$ cat config.mk
export PLATFORM = asap7
export DESIGN_NAME = shift_add_mult_ctrl
export DESIGN_NICKNAME = d
export VERILOG_FILES = /design/src/rtl/shift_add_mult_ctrl.sv
export SDC_FILE = /design/constraint.sdc
export NUM_CORES = 1
export LEC_CHECK = 0
export ABC_AREA = 1
export BUFFER_PORTS_ARGS = -buffer_cell BUFx2_ASAP7_75t_R
export CELL_PAD_IN_SITES_DETAIL_PLACEMENT = 0
export CELL_PAD_IN_SITES_GLOBAL_PLACEMENT = 1
export CORE_MARGIN = 1
export CORE_UTILIZATION = 25
export CORNER = BC
export CTS_BUF_LIST = BUFx16f_ASAP7_75t_R
export CTS_CLUSTER_DIAMETER = 8
export DETAILED_ROUTE_END_ITERATION = 7
export PLACE_DENSITY = 0.63
export SETUP_SLACK_MARGIN = 10.0
export SLEW_MARGIN = 20
export SYNTH_ARGS = -nofsm -noshare
export SYNTH_HDL_FRONTEND = slang
export SYNTH_SLANG_ARGS = --single-unit
$ cat constraint.sdc
# times in ps, capacitances in fF
create_clock -name CLK -period 140 [get_ports CLK]
set_input_delay 21 -clock CLK [delete_from_list [all_inputs] [get_ports CLK]]
set_output_delay 21 -clock CLK [all_outputs]
set_load 1 [all_outputs]
$ cat src/rtl/shift_add_mult_ctrl.sv
// Moore sequencer for an N-bit shift-add multiplier built from registered mux cells.
// Every output except add_en comes straight from a flop, so no decode glitch reaches the datapath.
module shift_add_mult_ctrl #(
  parameter int N  = 8,
  parameter int CW = $clog2(N + 1)
) (
  input  logic CLK,
  input  logic CLR,
  input  logic start,
  input  logic q0,
  output logic m_ld,
  output logic q_ld,
  output logic q_src,
  output logic a_ld,
  output logic a_clr,
  output logic add_en,
  output logic busy,
  output logic done
);

  typedef enum logic [1:0] {IDLE, LOAD, RUN, DONE} state_t;

  localparam logic [CW-1:0] LAST = CW'(N - 1);

  state_t        state_q;
  logic [CW-1:0] cnt_q;
  logic [CW-1:0] cnt_d;
  logic          m_ld_q;
  logic          q_ld_q;
  logic          q_src_q;
  logic          a_ld_q;
  logic          a_clr_q;
  logic          busy_q;
  logic          done_q;

  always_comb cnt_d = cnt_q + CW'(1);

  // Output flops hold the values belonging to the state being entered.
  always_ff @(posedge CLK or posedge CLR) begin
    if (CLR) begin
      state_q <= IDLE;
      cnt_q   <= '0;
      m_ld_q  <= 1'b0;
      q_ld_q  <= 1'b0;
      q_src_q <= 1'b0;
      a_ld_q  <= 1'b0;
      a_clr_q <= 1'b0;
      busy_q  <= 1'b0;
      done_q  <= 1'b0;
    end else begin
      m_ld_q  <= 1'b0;
      q_ld_q  <= 1'b0;
      q_src_q <= 1'b0;
      a_ld_q  <= 1'b0;
      a_clr_q <= 1'b0;
      busy_q  <= 1'b0;
      done_q  <= 1'b0;
      case (state_q)
        IDLE: begin
          if (start) begin
            state_q <= LOAD;
            m_ld_q  <= 1'b1;
            q_ld_q  <= 1'b1;
            a_clr_q <= 1'b1;
            busy_q  <= 1'b1;
          end
        end
        LOAD: begin
          state_q <= RUN;
          cnt_q   <= '0;
          a_ld_q  <= 1'b1;
          q_ld_q  <= 1'b1;
          q_src_q <= 1'b1;
          busy_q  <= 1'b1;
        end
        RUN: begin
          if (cnt_q == LAST) begin
            // Return the counter to zero rather than letting it reach N.
            state_q <= DONE;
            cnt_q   <= '0;
            done_q  <= 1'b1;
          end else begin
            cnt_q   <= cnt_d;
            a_ld_q  <= 1'b1;
            q_ld_q  <= 1'b1;
            q_src_q <= 1'b1;
            busy_q  <= 1'b1;
          end
        end
        DONE: begin
          state_q <= IDLE;
        end
        default: begin
          state_q <= IDLE;
        end
      endcase
    end
  end

  assign m_ld   = m_ld_q;
  assign q_ld   = q_ld_q;
  assign q_src  = q_src_q;
  assign a_ld   = a_ld_q;
  assign a_clr  = a_clr_q;
  assign busy   = busy_q;
  assign done   = done_q;
  // a_ld_q is high exactly during RUN, so it gates the live multiplier bit.
  assign add_en = a_ld_q & q0;

endmodule
# Yosys cells after proc, flatten, opt, wreduce, memory -nomap -nowiden
# Index checks and enable logic that the tools add are counted.
[word_totals] register_bits=10
[classes] n_addsub=1 eq_ne=6 muxes=12 bitwise_logic=1 n_reduce_logical=3
[op_table] operator="$pmux W2 S4" count=1
[op_table] operator="$pmux W4 S2" count=1
[op_table] operator="$mux W1" count=5
[op_table] operator="$add A4 B1 Y4 const B" count=1
[op_table] operator="$eq A2 B2 Y1 const B" count=2
[op_table] operator="$eq A4 B3 Y1 const B" count=1
[op_table] operator="$mux W2" count=2
[op_table] operator="$mux W4" count=1
[op_table] operator="$ne A2 B2 Y1 const B" count=2
[op_table] operator="$pmux W1 S3" count=1
[op_table] operator="$eq A2 B1 Y1 const B" count=1
[op_table] operator="$logic_not A2 Y1" count=1
[op_table] operator="$pmux W1 S2" count=1
[op_table] operator="$reduce_and A2 Y1" count=1
[op_table] operator="$reduce_bool A2 Y1" count=1
[op_table] operator="$and A1 B1 Y1" count=1

# Depth between registers and ports, before layout
# Gate-level depths: netlist of run 1.
[logic_depth] depth_word=3 depth_mapped=5 ltp_nobuf=4

# Worst setup path before layout of run 1
# No wires, ideal clock.
[synth_timing] kind="flip-flop to flip-flop" from="reg state_q[0]" to="reg a_ld_q, in the netlist a_ld" setup_time_ps=15.1 arrival_ps=109.2 required_time_ps=124.9 setup_slack_ps=15.6 path_stages_with_launch=5 path_buffers=0 synth_period_minus_slack_ps=124.4 cell_sequence="DFFASRHQNx1 -> INVx5 -> NOR2x2 -> OAI21x1 -> NAND2x1"
[synth_via] elab_chain_len=2 elab_cells_between_ends=3 classes_between="eq/ne (2); mux (1)"
[synth_rtl] item="start, declared" line_no="25" rtl="state_t state_q;"
[synth_rtl] item="start signal, assigned" line_no="41" rtl="state_q <= IDLE;"
[synth_rtl] item="start signal, assigned" line_no="61" rtl="state_q <= LOAD;"
[synth_rtl] item="start signal, assigned" line_no="69" rtl="state_q <= RUN;"
[synth_rtl] item="$eq A2 B2 Y1 / $eq A2 B1 Y1 (equally long branches)" line_no="58" rtl="case (state_q)"
[synth_rtl] item="$pmux W1 S2 (*)" line_no="58"
[synth_rtl] item="end signal, assigned" line_no="54" rtl="a_ld_q <= 1'b0;"
[synth_rtl] item="end signal, assigned" line_no="71" rtl="a_ld_q <= 1'b1;"
[synth_rtl] item="end signal, assigned" line_no="84" rtl="a_ld_q <= 1'b1;"
[synth_rtl] item="end, declared" line_no="31" rtl="logic a_ld_q;"
# Every way passes the cells marked *; elsewhere a longest branch is shown, timed or not.
# A chain may end at the register's enable or synchronous reset.

# Worst setup path after layout of run 1
[layout_timing] from="reg a_ld_q, in the netlist a_ld" to="out add_en"
[layout_via] elab_chain_len=1
[layout_rtl] item="start signal, assigned" line_no="46" rtl="a_ld_q <= 1'b0;"
[layout_rtl] item="start signal, assigned" line_no="54"
[layout_rtl] item="start signal, assigned" line_no="71"
[layout_rtl] item="$and A1 B1 Y1" line_no="108" rtl="assign add_en = a_ld_q & q0;"
[layout_rtl] item="end, declared" line_no="16" rtl="output logic add_en,"
# Every way passes these cells.

==> results.md, run 1 <==
- Seq. cell area: roughly 3.8 um^2
- Critical Path, Cell by Cell: INVx1 -> AND2x2 -> BUFx2
- Layout cell share with drive strength beyond 1: between 30% and 40%
- Layout area overhead: 44.8%
- CTS tree: done
- Root buffer cell: BUFx16f
- Drt pass-1 iters: 2
- Total Power: between 0.7 and 0.8 mW
- Hold crit path type: input pin to async pin
- Inserted Clock Buffers: 3
- Vias per cell: 3.96
- Most frequent cells in the layout: BUFx2 (11), DFFASRHQNx1 (10), TIEHIx1 (10)
- Site Rows: 20
- ANT cells: 0
- CP Buf/Inv Count: 2
- Commonest non-fill, non-tap cell in the layout: BUFx2
- Crit end category: output pin
- CTS H-tree lvls: 1
- Post-place setup slack: approximately 10 ps
- Worst-path maximum fanout: 3
- YS warnings: 1
- Initial core utilization: a little over a quarter
- GRT Resource Usage Total: under 10%
- Clock transition at the registers of the reported paths: roughly 6.3 ps
- Via Count: between 400 and 500
- Hold Fails Final Rpt: 0
- Final Routed Wirelength: 111 um
- CP max stage delay: 37 ps
- GR peak layer: M2
- Fmax: between 8 and 9 GHz
- Wire per inst: between 0.9 and 1 um
- Residual DRC count: 0
- Clock Sinks: 10
- CP top delay family: flip-flops
- Antenna-violating nets left: 0
- Max-cap violations: 0
- Setup TNS: 0 ps
- CP max-delay cell: DFFASRHQNx1
- GR Util M2: between 5 and 6%
- Nets: approximately 80
- Yosys reg bits: 10
- Startpoint Class: flop
- Final worst setup slack: approximately 16 ps
- Vias in the first global route: approximately 460
- Placed wire-length estimate: 91.9 um
- Worst Path Arrival: 103 ps
- Buffers on Ports: 11
- Top Ports: 12
- Global-route wire length before repair: approximately 190 um
- Synth Cell Area: 7.77 um^2
- Yosys cell types: 16
- Critical setup path kind: flop to output pin
- Slew Limit Fails: 0
- CP required: around 120 ps
- M3 usage: 4.83%
- Max-slew headroom: roughly four fifths
- Core ar.: between 20 and 30 um^2
- Cells after Synth: 53
- Max rail drop VDD: roughly 0.024 V
- Outcome: complete, no violations
- Clk Latency, worst-skew pair: approximately 27 ps
- GP Congestion: roughly 0.47
- Chip height: approximately 7.6 um
- Worst Skew: roughly 1.2 ps
- Filler instances: ~130
- Final Cycle Share: about nine tenths
- Chip width: 7.58 um
- Pin count of the biggest net entering global routing: 11
- PwrDens: ~65000 mW/mm^2
- Worst slew pin tran: roughly 63 ps
- Clock buffer depth: 2
- Avg Inst Size Synth: around 0.15 um^2
- Footprint of the multi-input gates: around 3.0 um^2
- # setup viols final: 0
- Initial DRC Count: 8
- RSZ-0062 raised after global routing: false
- Post-synthesis sequential area ratio: approximately 49%
- M4 global-route usage: between 1.5 and 2%
- Die area: ~57 um^2
- Minimum clock period: roughly 120 ps
- Total congestion overflow: 0
- P_leak: between 5 and 6 nW
## power by group
part | internal (mW) | switching (mW)
combinational | 0.124 | 0.187
clock | 0.197 | 0.0577
sequential | 0.153 | 0.0189
total | 0.474 | 0.263
## kinds of logic (layout without fill, tap and decap cells)
logic type / count (synthesis) / in the layout / share of synthesized area (%)
other cells: 1 / 10 / 0.563
simple gates: 17 / 17 / 24.0
buf+inv: 15 / 30 / 12.4
compound gates: 10 / 10 / 14.3
flops: 10 / 10 / 48.8
## area by class of cell
class | count | area share, %
tie | 10 | 3.89
clock buffer | 3 | 8.55
inverter | 11 | 5.31
clock inverter | 1 | 0.518
tap | 40 | 10.4
sequential | 10 | 33.7
timing repair buffer | 15 | 11.3
multi-input combinational | 27 | 26.4
## cell usage after synthesis (all sizes together)
master | number | area, um^2
NAND2 | 10 | 0.991
NAND3 | 2 | 0.321
INV | 11 | 0.598
DFFASRHQN | 10 | 3.79
AOI21 | 3 | 0.350
BUF | 4 | 0.365
OAI21 | 5 | 0.583
AND2 | 1 | 0.0875
NOR2 | 4 | 0.467
TIEHI | 1 | 0.0437
AO21 | 2 | 0.175
## through the flow
step                      cells  hold slack [ps]  utilization, %  cell area (um^2)
final                       117             6.76            37.8              11.3
after global routing        117             8.48            37.8              11.3
after CTS                   117             7.30            37.8              11.3
after detailed placement    112             35.5            33.9              10.1
after global placement      112             35.6            33.9              10.1
after floorplan              62             19.1               -              8.16
## sequential cells by signal, indices dropped and copies added, names as in the netlist
| signal | cells |
|---|---|
| cnt_q | 4 |
| state_q | 2 |
| a_clr | 1 |
| a_ld | 1 |
| busy | 1 |
| done | 1 |
## routing by layer
layer | wire [um] | share of wire [%] | vias up
M2 | 48 | 43 | 246
M1 | - | - | 192
M5 | 3 | 2.7 | 0
M7 | 0 | 0 | -
M6 | 0 | 0 | 0
M3 | 50 | 45 | 19
M4 | 8 | 7.2 | 6
## final timing paths
kind                                  from  endpoint  slack (ps)  cells after the start
worst max-delay path                  a_ld    add_en          16                      3
worst min-delay path                   CLR      a_ld           7                      2
worst max register to register  state_q[0]      a_ld          20                      5
worst min register to register    cnt_q[2]  cnt_q[3]          47                      2
max in group asynchronous              CLR      done         121                      2
min in group CLK                     start      busy          11                      3
## what timing repair did
item / CTS / global route
endpoints found under the setup margin: 1 / 0
hold buffers: 0 / 0
gates resized for setup: 0 / 0
setup buffers: 1 / 0
Power figures use the tool's default switching activity.
==> run 2, diff against run 1 <==
- MAX_ROUTING_LAYER: default -> M5
==> run 2 against run 1 <==
  * Clock power fell by 4%
  * Critical path depth did not move
  * Combinational power about the same
  * Clock skew shrank 0.35 ps
  * Global-route usage increased by 1.0 points
  * Utilization down 0.20 points
  * Highest routed layer unchanged
  * Setup slack better by 0.35 ps
  * Critical endpoint unchanged
  * Routed wire length unchanged
  * Register-to-register slack about the same
  * Sequential cell count unchanged
  * Die area unchanged
  * First-iteration DRC count fell by 100%
==> results.md, run 2 (same netlist as run 1, synthesis figures left out) <==
- Crit. path cell count: 3 (unchanged)
- CP top delay family: flip-flops (unchanged)
- RR Startpoint: state_q[0] (unchanged)
- Chip height: 7.58 um (unchanged)
- Critical setup path kind: flop to output pin (unchanged)
- Crit end category: output pin (unchanged)
- Clock transition at the registers of the reported paths: 6 ps (about the same)
- Max rail drop VDD: 0.0260 V (was 0.0238 V)
- Drt pass-1 iters: 1 (was 2)
- Worst-path maximum fanout: 3 (unchanged)
- Post-place setup slack: 10.0 ps (was 10.2 ps)
- CP Buf/Inv Count: 2 (unchanged)
- P_leak: 5.33 nW (was 5.36 nW)
- CTS Hold Bufs: 0 (unchanged)
- Global-route wire length before repair: 204 um (was 194 um)
- Final Cycle Share: 88.5% (was 88.7%)
- Antenna-violating nets left: 0 (unchanged)
- Worst slew pin tran: 62.9 ps (was 62.8 ps)
- Max reg flops: 4 (unchanged)
- Top Ports: 12 (unchanged)
- # setup viols final: 0 (unchanged)
- Max-slew headroom: 80.3% (was 80.4%)
- ANT cells: 0 (unchanged)
- Via Count: 489 (was 463)
- Residual DRC count: 0 (unchanged)
- GP Congestion: 0.510 (was 0.470)
- Fmax: 8.07 GHz (was 8.05 GHz)
- Post-cts repair resize count: 0 (unchanged)
- CTS tree: done (unchanged)
- Final std cells w/o fill: 116 (was 117)
- Vias in the first global route: 470 (was 458)
- Slew Limit Fails: 0 (unchanged)
- Layout area overhead: 44.1% (was 44.8%)
- Slack of the worst reg-to-reg path: 20 ps (about the same)
- Vias per cell: 4.22 (was 3.96)
- Placed wire-length estimate: 89.2 um (was 91.9 um)
- Wire per inst: 0.957 um (was 0.949 um)
- Nets: 82 (unchanged)
- Minimum clock period: 124 ps (about the same)
- Layout cell share with drive strength beyond 1: 34.2% (was 35.1%)
- Setup TNS: 0 ps (unchanged)
- Pin count of the biggest net entering global routing: 11 (unchanged)
- Root buffer cell: BUFx16f (unchanged)
- Clock Sinks: 10 (unchanged)
- Total congestion overflow: 0 (unchanged)
- R2R cell count: 5 (unchanged)
- Initial core utilization: 26.1% (unchanged)
- Inserted Clock Buffers: 3 (unchanged)
- Commonest non-fill, non-tap cell in the layout: BUFx2 (unchanged)
- Most frequent cells in the layout: BUFx2 (11), DFFASRHQNx1 (10), TIEHIx1 (10) (unchanged)
- PwrDens: 65000 mW/mm^2 (was 65500 mW/mm^2)
- Top reg by flops: cnt_q (unchanged)
- Critical Path, Cell by Cell: INVx1 -> AND2x2 -> BUFx2 (unchanged)
- Core ar.: 29.7 um^2 (unchanged)
- Buffers on Ports: 11 (unchanged)
- Final Routed Wirelength: 111 um (unchanged)
- Startpoint Class: flop (unchanged)
- CP required: 119 ps (about the same)
- Worst Path Arrival: 103 ps (about the same)
- Worst Skew: 0.890 ps (was 1.24 ps)
- Clock buffer depth: 2 (unchanged)
- Clk Latency, worst-skew pair: 27 ps (about the same)
- Placed Instances: 112 (unchanged)
- Die area: 57.4 um^2 (unchanged)
- Hold Fails Final Rpt: 0 (unchanged)
- Outcome: complete, no violations (unchanged)
- CP max-delay cell: DFFASRHQNx1 (unchanged)
- R2R Path End: a_ld (unchanged)
- Largest registers: cnt_q x4, state_q x2 (unchanged)
- Max-cap violations: 0 (unchanged)
- Final worst setup slack: 16.1 ps (was 15.8 ps)
- Chip width: 7.58 um (unchanged)
- CP max stage delay: 37 ps (about the same)
- Initial DRC Count: 0 (was 8)
- Total Power: 0.728 mW (was 0.737 mW)
- GRT Resource Usage Total: 3.83% (was 2.79%)
- RSZ-0062 raised after global routing: false (unchanged)
- CTS H-tree lvls: 1 (unchanged)
- Site Rows: 20 (unchanged)
- Hold crit path type: input pin to async pin (unchanged)
run 2: cell types whose count changed in the layout (fill, tap and decap cells not counted), sizes merged:
cell	delta
INV	-1
run 2: worst max-delay path by stage:
stage,start,to,slack [ps]
2_1_floorplan,state_q[0],a_ld,16
3_3_place_gp,state_q[0],a_ld,11
3_5_place_dp,state_q[0],busy,10
4_1_cts,a_ld,add_en,15
5_1_grt,a_ld,add_en,13
6_report,a_ld,add_en,16
run 2: worst register-to-register path, delay by kind of cell, from the launching register on:
family                 cells  stage delay [ps]
DFF                        1               40
and+or+nand+nor            2               26
AOI/OAI and AO/OA          1               15
buffers and inverters      2               25
run 2: what timing repair did:
action | 4_1_cts | 5_1_grt
endpoints found under the setup margin | 2 | 0
setup buffers | 1 | 0
hold endpoints to repair | 0 | 0
run 2: where the power goes:
| part | switching [mW] | total, mW | internal [mW] |
|---|---|---|---|
| Combinational | 0.187 | 0.311 | 0.124 |
| Sequential | 0.0185 | 0.171 | 0.153 |
| Clock | 0.0513 | 0.246 | 0.195 |
run 2: layer usage:
layer  track usage (%)  up-vias  wire length, um
M1                   -      191                -
M2                5.70      269               44
M5                1.60        0                5
M6                   -        0                0
M7                   -        -                0
M3                5.10       23               48
M4                2.28        6               13
run 2: layout make-up:
| cell class | instances | area (um^2) |
|---|---|---|
| clock buffers | 3 | 0.962 |
| flip-flops and latches | 10 | 3.79 |
| tie cells | 10 | 0.437 |
| well taps | 40 | 1.17 |
| fillers | 140 | 18.5 |
| multi-input cells | 27 | 2.97 |
| inverters | 11 | 0.598 |
| repair buffers | 15 | 1.27 |
run 2: per-stage QoR:
step           hold WS (ps)  instance area (um^2)  util, %
2_1_floorplan          19.1                  8.16        -
3_3_place_gp           35.6                  10.1     33.9
3_5_place_dp           35.9                  10.1     33.9
4_1_cts                7.46                  11.2     37.6
5_1_grt                9.00                  11.2     37.6
6_report               6.82                  11.2     37.6
==> run 3, diff against run 2 <==
- ABC_AREA: 1 -> default
==> run 3 against run 2 <==
  * Critical endpoint is now cnt_q[2]
  * Global-route usage increased by 0.13 points
  * Clock skew is 0.15 ps lower
  * Via count is 4.1% lower
  * Combinational power shrank 17%
  * Die area down 6.4%
  * Highest routed layer unchanged
==> results.md, run 3 <==
- Drt pass-1 iters: 2 (was 1)
- Worst Path Arrival: 138 ps (was 103 ps)
- Yosys reg bits: 10 (unchanged)
- Combinational power share: 37.6% (was 42.7%)
- Worst Skew: 0.741 ps (was 0.890 ps)
- Clock transition at the registers of the reported paths: 6 ps (about the same)
- Final Cycle Share: 89.5% (was 88.5%)
- Ys flop type: DFFASRHQNx1 (unchanged)
- Top Ports: 12 (unchanged)
- Fmax: 7.98 GHz (was 8.07 GHz)
- Initial DRC Count: 21 (was 0)
- Core ar.: 27.1 um^2 (was 29.7 um^2)
- CP required: 153 ps (was 119 ps)
- Max-slew headroom: 81.0% (was 80.3%)
- Most frequent cells in the layout: BUFx2 (11), DFFASRHQNx1 (10), TIEHIx1 (10) (unchanged)
- Layout cell share with drive strength beyond 1: 38.0% (was 34.2%)
- M3 wire len: 49 um (was 48 um)
- Vias in the first global route: 426 (was 470)
- Largest registers: cnt_q x4, state_q x2 (unchanged)
- Worst slew pin tran: 60.9 ps (was 62.9 ps)
- Site Rows: 19 (was 20)
- Register share of total power: 25.4% (was 23.5%)
- Post-cts repair resize count: 0 (unchanged)
- Post-synthesis sequential area ratio: 53.4% (was 48.8%)
- R2R cell count: 3 (was 5)
- CTS tree: done (unchanged)
- Clk Latency, worst-skew pair: 27 ps (about the same)
- RSZ-0062 raised after global routing: false (unchanged)
- Max rail drop VDD: 0.0235 V (was 0.0260 V)
- Die area: 53.7 um^2 (was 57.4 um^2)
- Commonest non-fill, non-tap cell in the layout: BUFx2 (unchanged)
- Placed wire-length estimate: 87.6 um (was 89.2 um)
- Post-synth top area share: 53.4% (was 48.8%)
- Cells after Synth: 47 (was 53)
- Filler instances: 127 (was 140)
- Root buffer cell: BUFx16f (unchanged)
- Most frequent cells after synthesis: DFFASRHQNx1 (10), INVx1 (8), AND2x2 (3), AO21x1 (3), BUFx2 (3) (was DFFASRHQNx1 (10), INVx1 (8), NAND2x1 (8), OAI21x1 (5))
- Hold Fails Final Rpt: 0 (unchanged)
- Dominant cell type by area after synthesis: DFFASRHQNx1 (unchanged)
- Global-route wire length before repair: 196 um (was 204 um)
- Fin Hold WS: 6.52 ps (was 6.82 ps)
- PwrDens: 65100 mW/mm^2 (was 65000 mW/mm^2)
- P_leak: 4.86 nW (was 5.33 nW)
- Nets: 76 (was 82)
- Synth async-reset ratio: 100% (unchanged)
- Critical setup path kind: flop to flop (was flop to output pin)
- YS warnings: 1 (unchanged)
- Outcome: complete, no violations (unchanged)
- Clock buffer depth: 2 (unchanged)
- Buffers on Ports: 11 (unchanged)
- Post-CTS Setup Bufs: 0 (was 1)
- Total congestion overflow: 0 (unchanged)
- Max reg flops: 4 (unchanged)
- Wire per inst: 1.05 um (was 0.957 um)
- Clock network fraction of total power: 37.1% (was 33.8%)
- Avg Inst Size Synth: 0.151 um^2 (was 0.147 um^2)
- # setup viols final: 0 (unchanged)
- Layout area overhead: 48.1% (was 44.1%)
- Minimum clock period: 125 ps (was 124 ps)
- Yosys cell types: 22 (was 16)
- Chip height: 7.33 um (was 7.58 um)
- ANT cells: 0 (unchanged)
- CTS H-tree lvls: 1 (unchanged)
- Via Count: 469 (was 489)
- M4 Wirelength: 15 um (was 13 um)
- Crit end category: flop (was output pin)
- CTS Hold Bufs: 0 (unchanged)
- Residual DRC count: 0 (unchanged)
- Hold crit path type: input pin to async pin (unchanged)
- Inserted Clock Buffers: 3 (unchanged)
- GRT Resource Usage Total: 3.96% (was 3.83%)
- Setup TNS: 0 ps (unchanged)
- Most numerous cell in the Yosys netlist: DFFASRHQNx1 (unchanged)
- Chip width: 7.33 um (was 7.58 um)
- Synth Cell Area: 7.10 um^2 (was 7.77 um^2)
- Pint: 0.484 mW (was 0.471 mW)
- Clock Sinks: 10 (unchanged)
- Max-cap violations: 0 (unchanged)
- Switch Pwr: 0.201 mW (was 0.257 mW)
- Synth top area cells: DFFASRHQNx1 (53%), INVx1 (4.9%), AND2x2 (3.7%), AO21x1 (3.7%), BUFx2 (3.1%) (was DFFASRHQNx1 (49%), NAND2x1 (9.0%), OAI21x1 (7.5%), AOI21x1 (4.5%), INVx1 (4.5%))
- Antenna-violating nets left: 0 (unchanged)
- Startpoint Class: flop (unchanged)
- GP Congestion: 0.496 (was 0.510)
- Vias per cell: 4.30 (was 4.22)
- Worst-path maximum fanout: 10 (was 3)
- Final Routed Wirelength: 114 um (was 111 um)
- Switching share of power: 29.3% (was 35.3%)
- Pin count of the biggest net entering global routing: 11 (unchanged)
- Slew Limit Fails: 0 (unchanged)
- Top reg by flops: cnt_q (unchanged)
- Initial core utilization: 26.2% (was 26.1%)
- DRT M2 WL: 48 um (was 44 um)
==> run 3: path summary, 6_finish.rpt <==
path	from	end	slack, ps
setup / recovery	state_q[1]	cnt_q[2]	15
hold reg to reg	cnt_q[3]	cnt_q[3]	43
hold / removal	CLR	cnt_q[2]	7
min in group CLK	start	a_clr	9
max in group asynchronous	CLR	state_q[1]	122
setup reg to reg	state_q[1]	cnt_q[2]	15
==> run 3: kinds of logic (layout without fill, tap and decap cells) <==
kind of cell	count (synthesis)	after routing	share of synthesized area [%]
buffers and inverters	13	28	10.9
xor gates and xnor gates	1	1	2.46
and+or+nand+nor	15	15	20.7
AOI/OAI and AO/OA	7	7	11.9
DFF	10	10	53.4
other	1	10	0.616
==> run 3: layout make-up <==
type	count	area, um^2	share of cell area [%]
tie cells	10	0.437	4.16
multi-input cells	23	2.60	24.7
clock inverters	1	0.0583	0.555
repair buffers	15	1.15	11.0
well taps	38	1.11	10.5
clock buffers	3	0.962	9.15
flip-flops and latches	10	3.79	36.1
inverters	9	0.408	3.88
==> run 3: power by group through the flow <==
stage | Clock, mW | Combinational (mW) | Sequential, mW
6_report | 0.254 | 0.257 | 0.174
5_1_grt | 0.261 | 0.272 | 0.176
4_1_cts | 0.257 | 0.260 | 0.174
3_5_place_dp | 0 | 0.259 | 0.175
3_3_place_gp | 0 | 0.258 | 0.174
2_1_floorplan | 0 | 0.196 | 0.185
==> run 3: worst max-delay path, cell delays in order (launching register included) <==
cell and delay [ps]:
DFFASRHQNx1 43, BUFx3 24, OR5x1 37, OAI21x1 7
==> run 3: per-layer routing <==
metal  vias up  GRT usage [%]  share of wire [%]
M4           2           2.66                 13
M1         188              -                  -
M6           0              -                  0
M3          17           5.08                 43
M5           0          0.988               0.88
M7           -              -                  0
M2         262           6.47                 42
==> run 3: per-stage QoR <==
stage	total power, mW	instances	worst slack (ps)	area [um^2]	utilization, %
5_1_grt	0.708	109	12.3	10.5	38.7
3_3_place_gp	0.432	105	17.5	9.49	35.0
4_1_cts	0.690	109	14.9	10.5	38.7
2_1_floorplan	0.381	56	11.3	7.60	-
3_5_place_dp	0.433	105	16.3	9.49	35.0
6_report	0.684	109	14.8	10.5	38.7
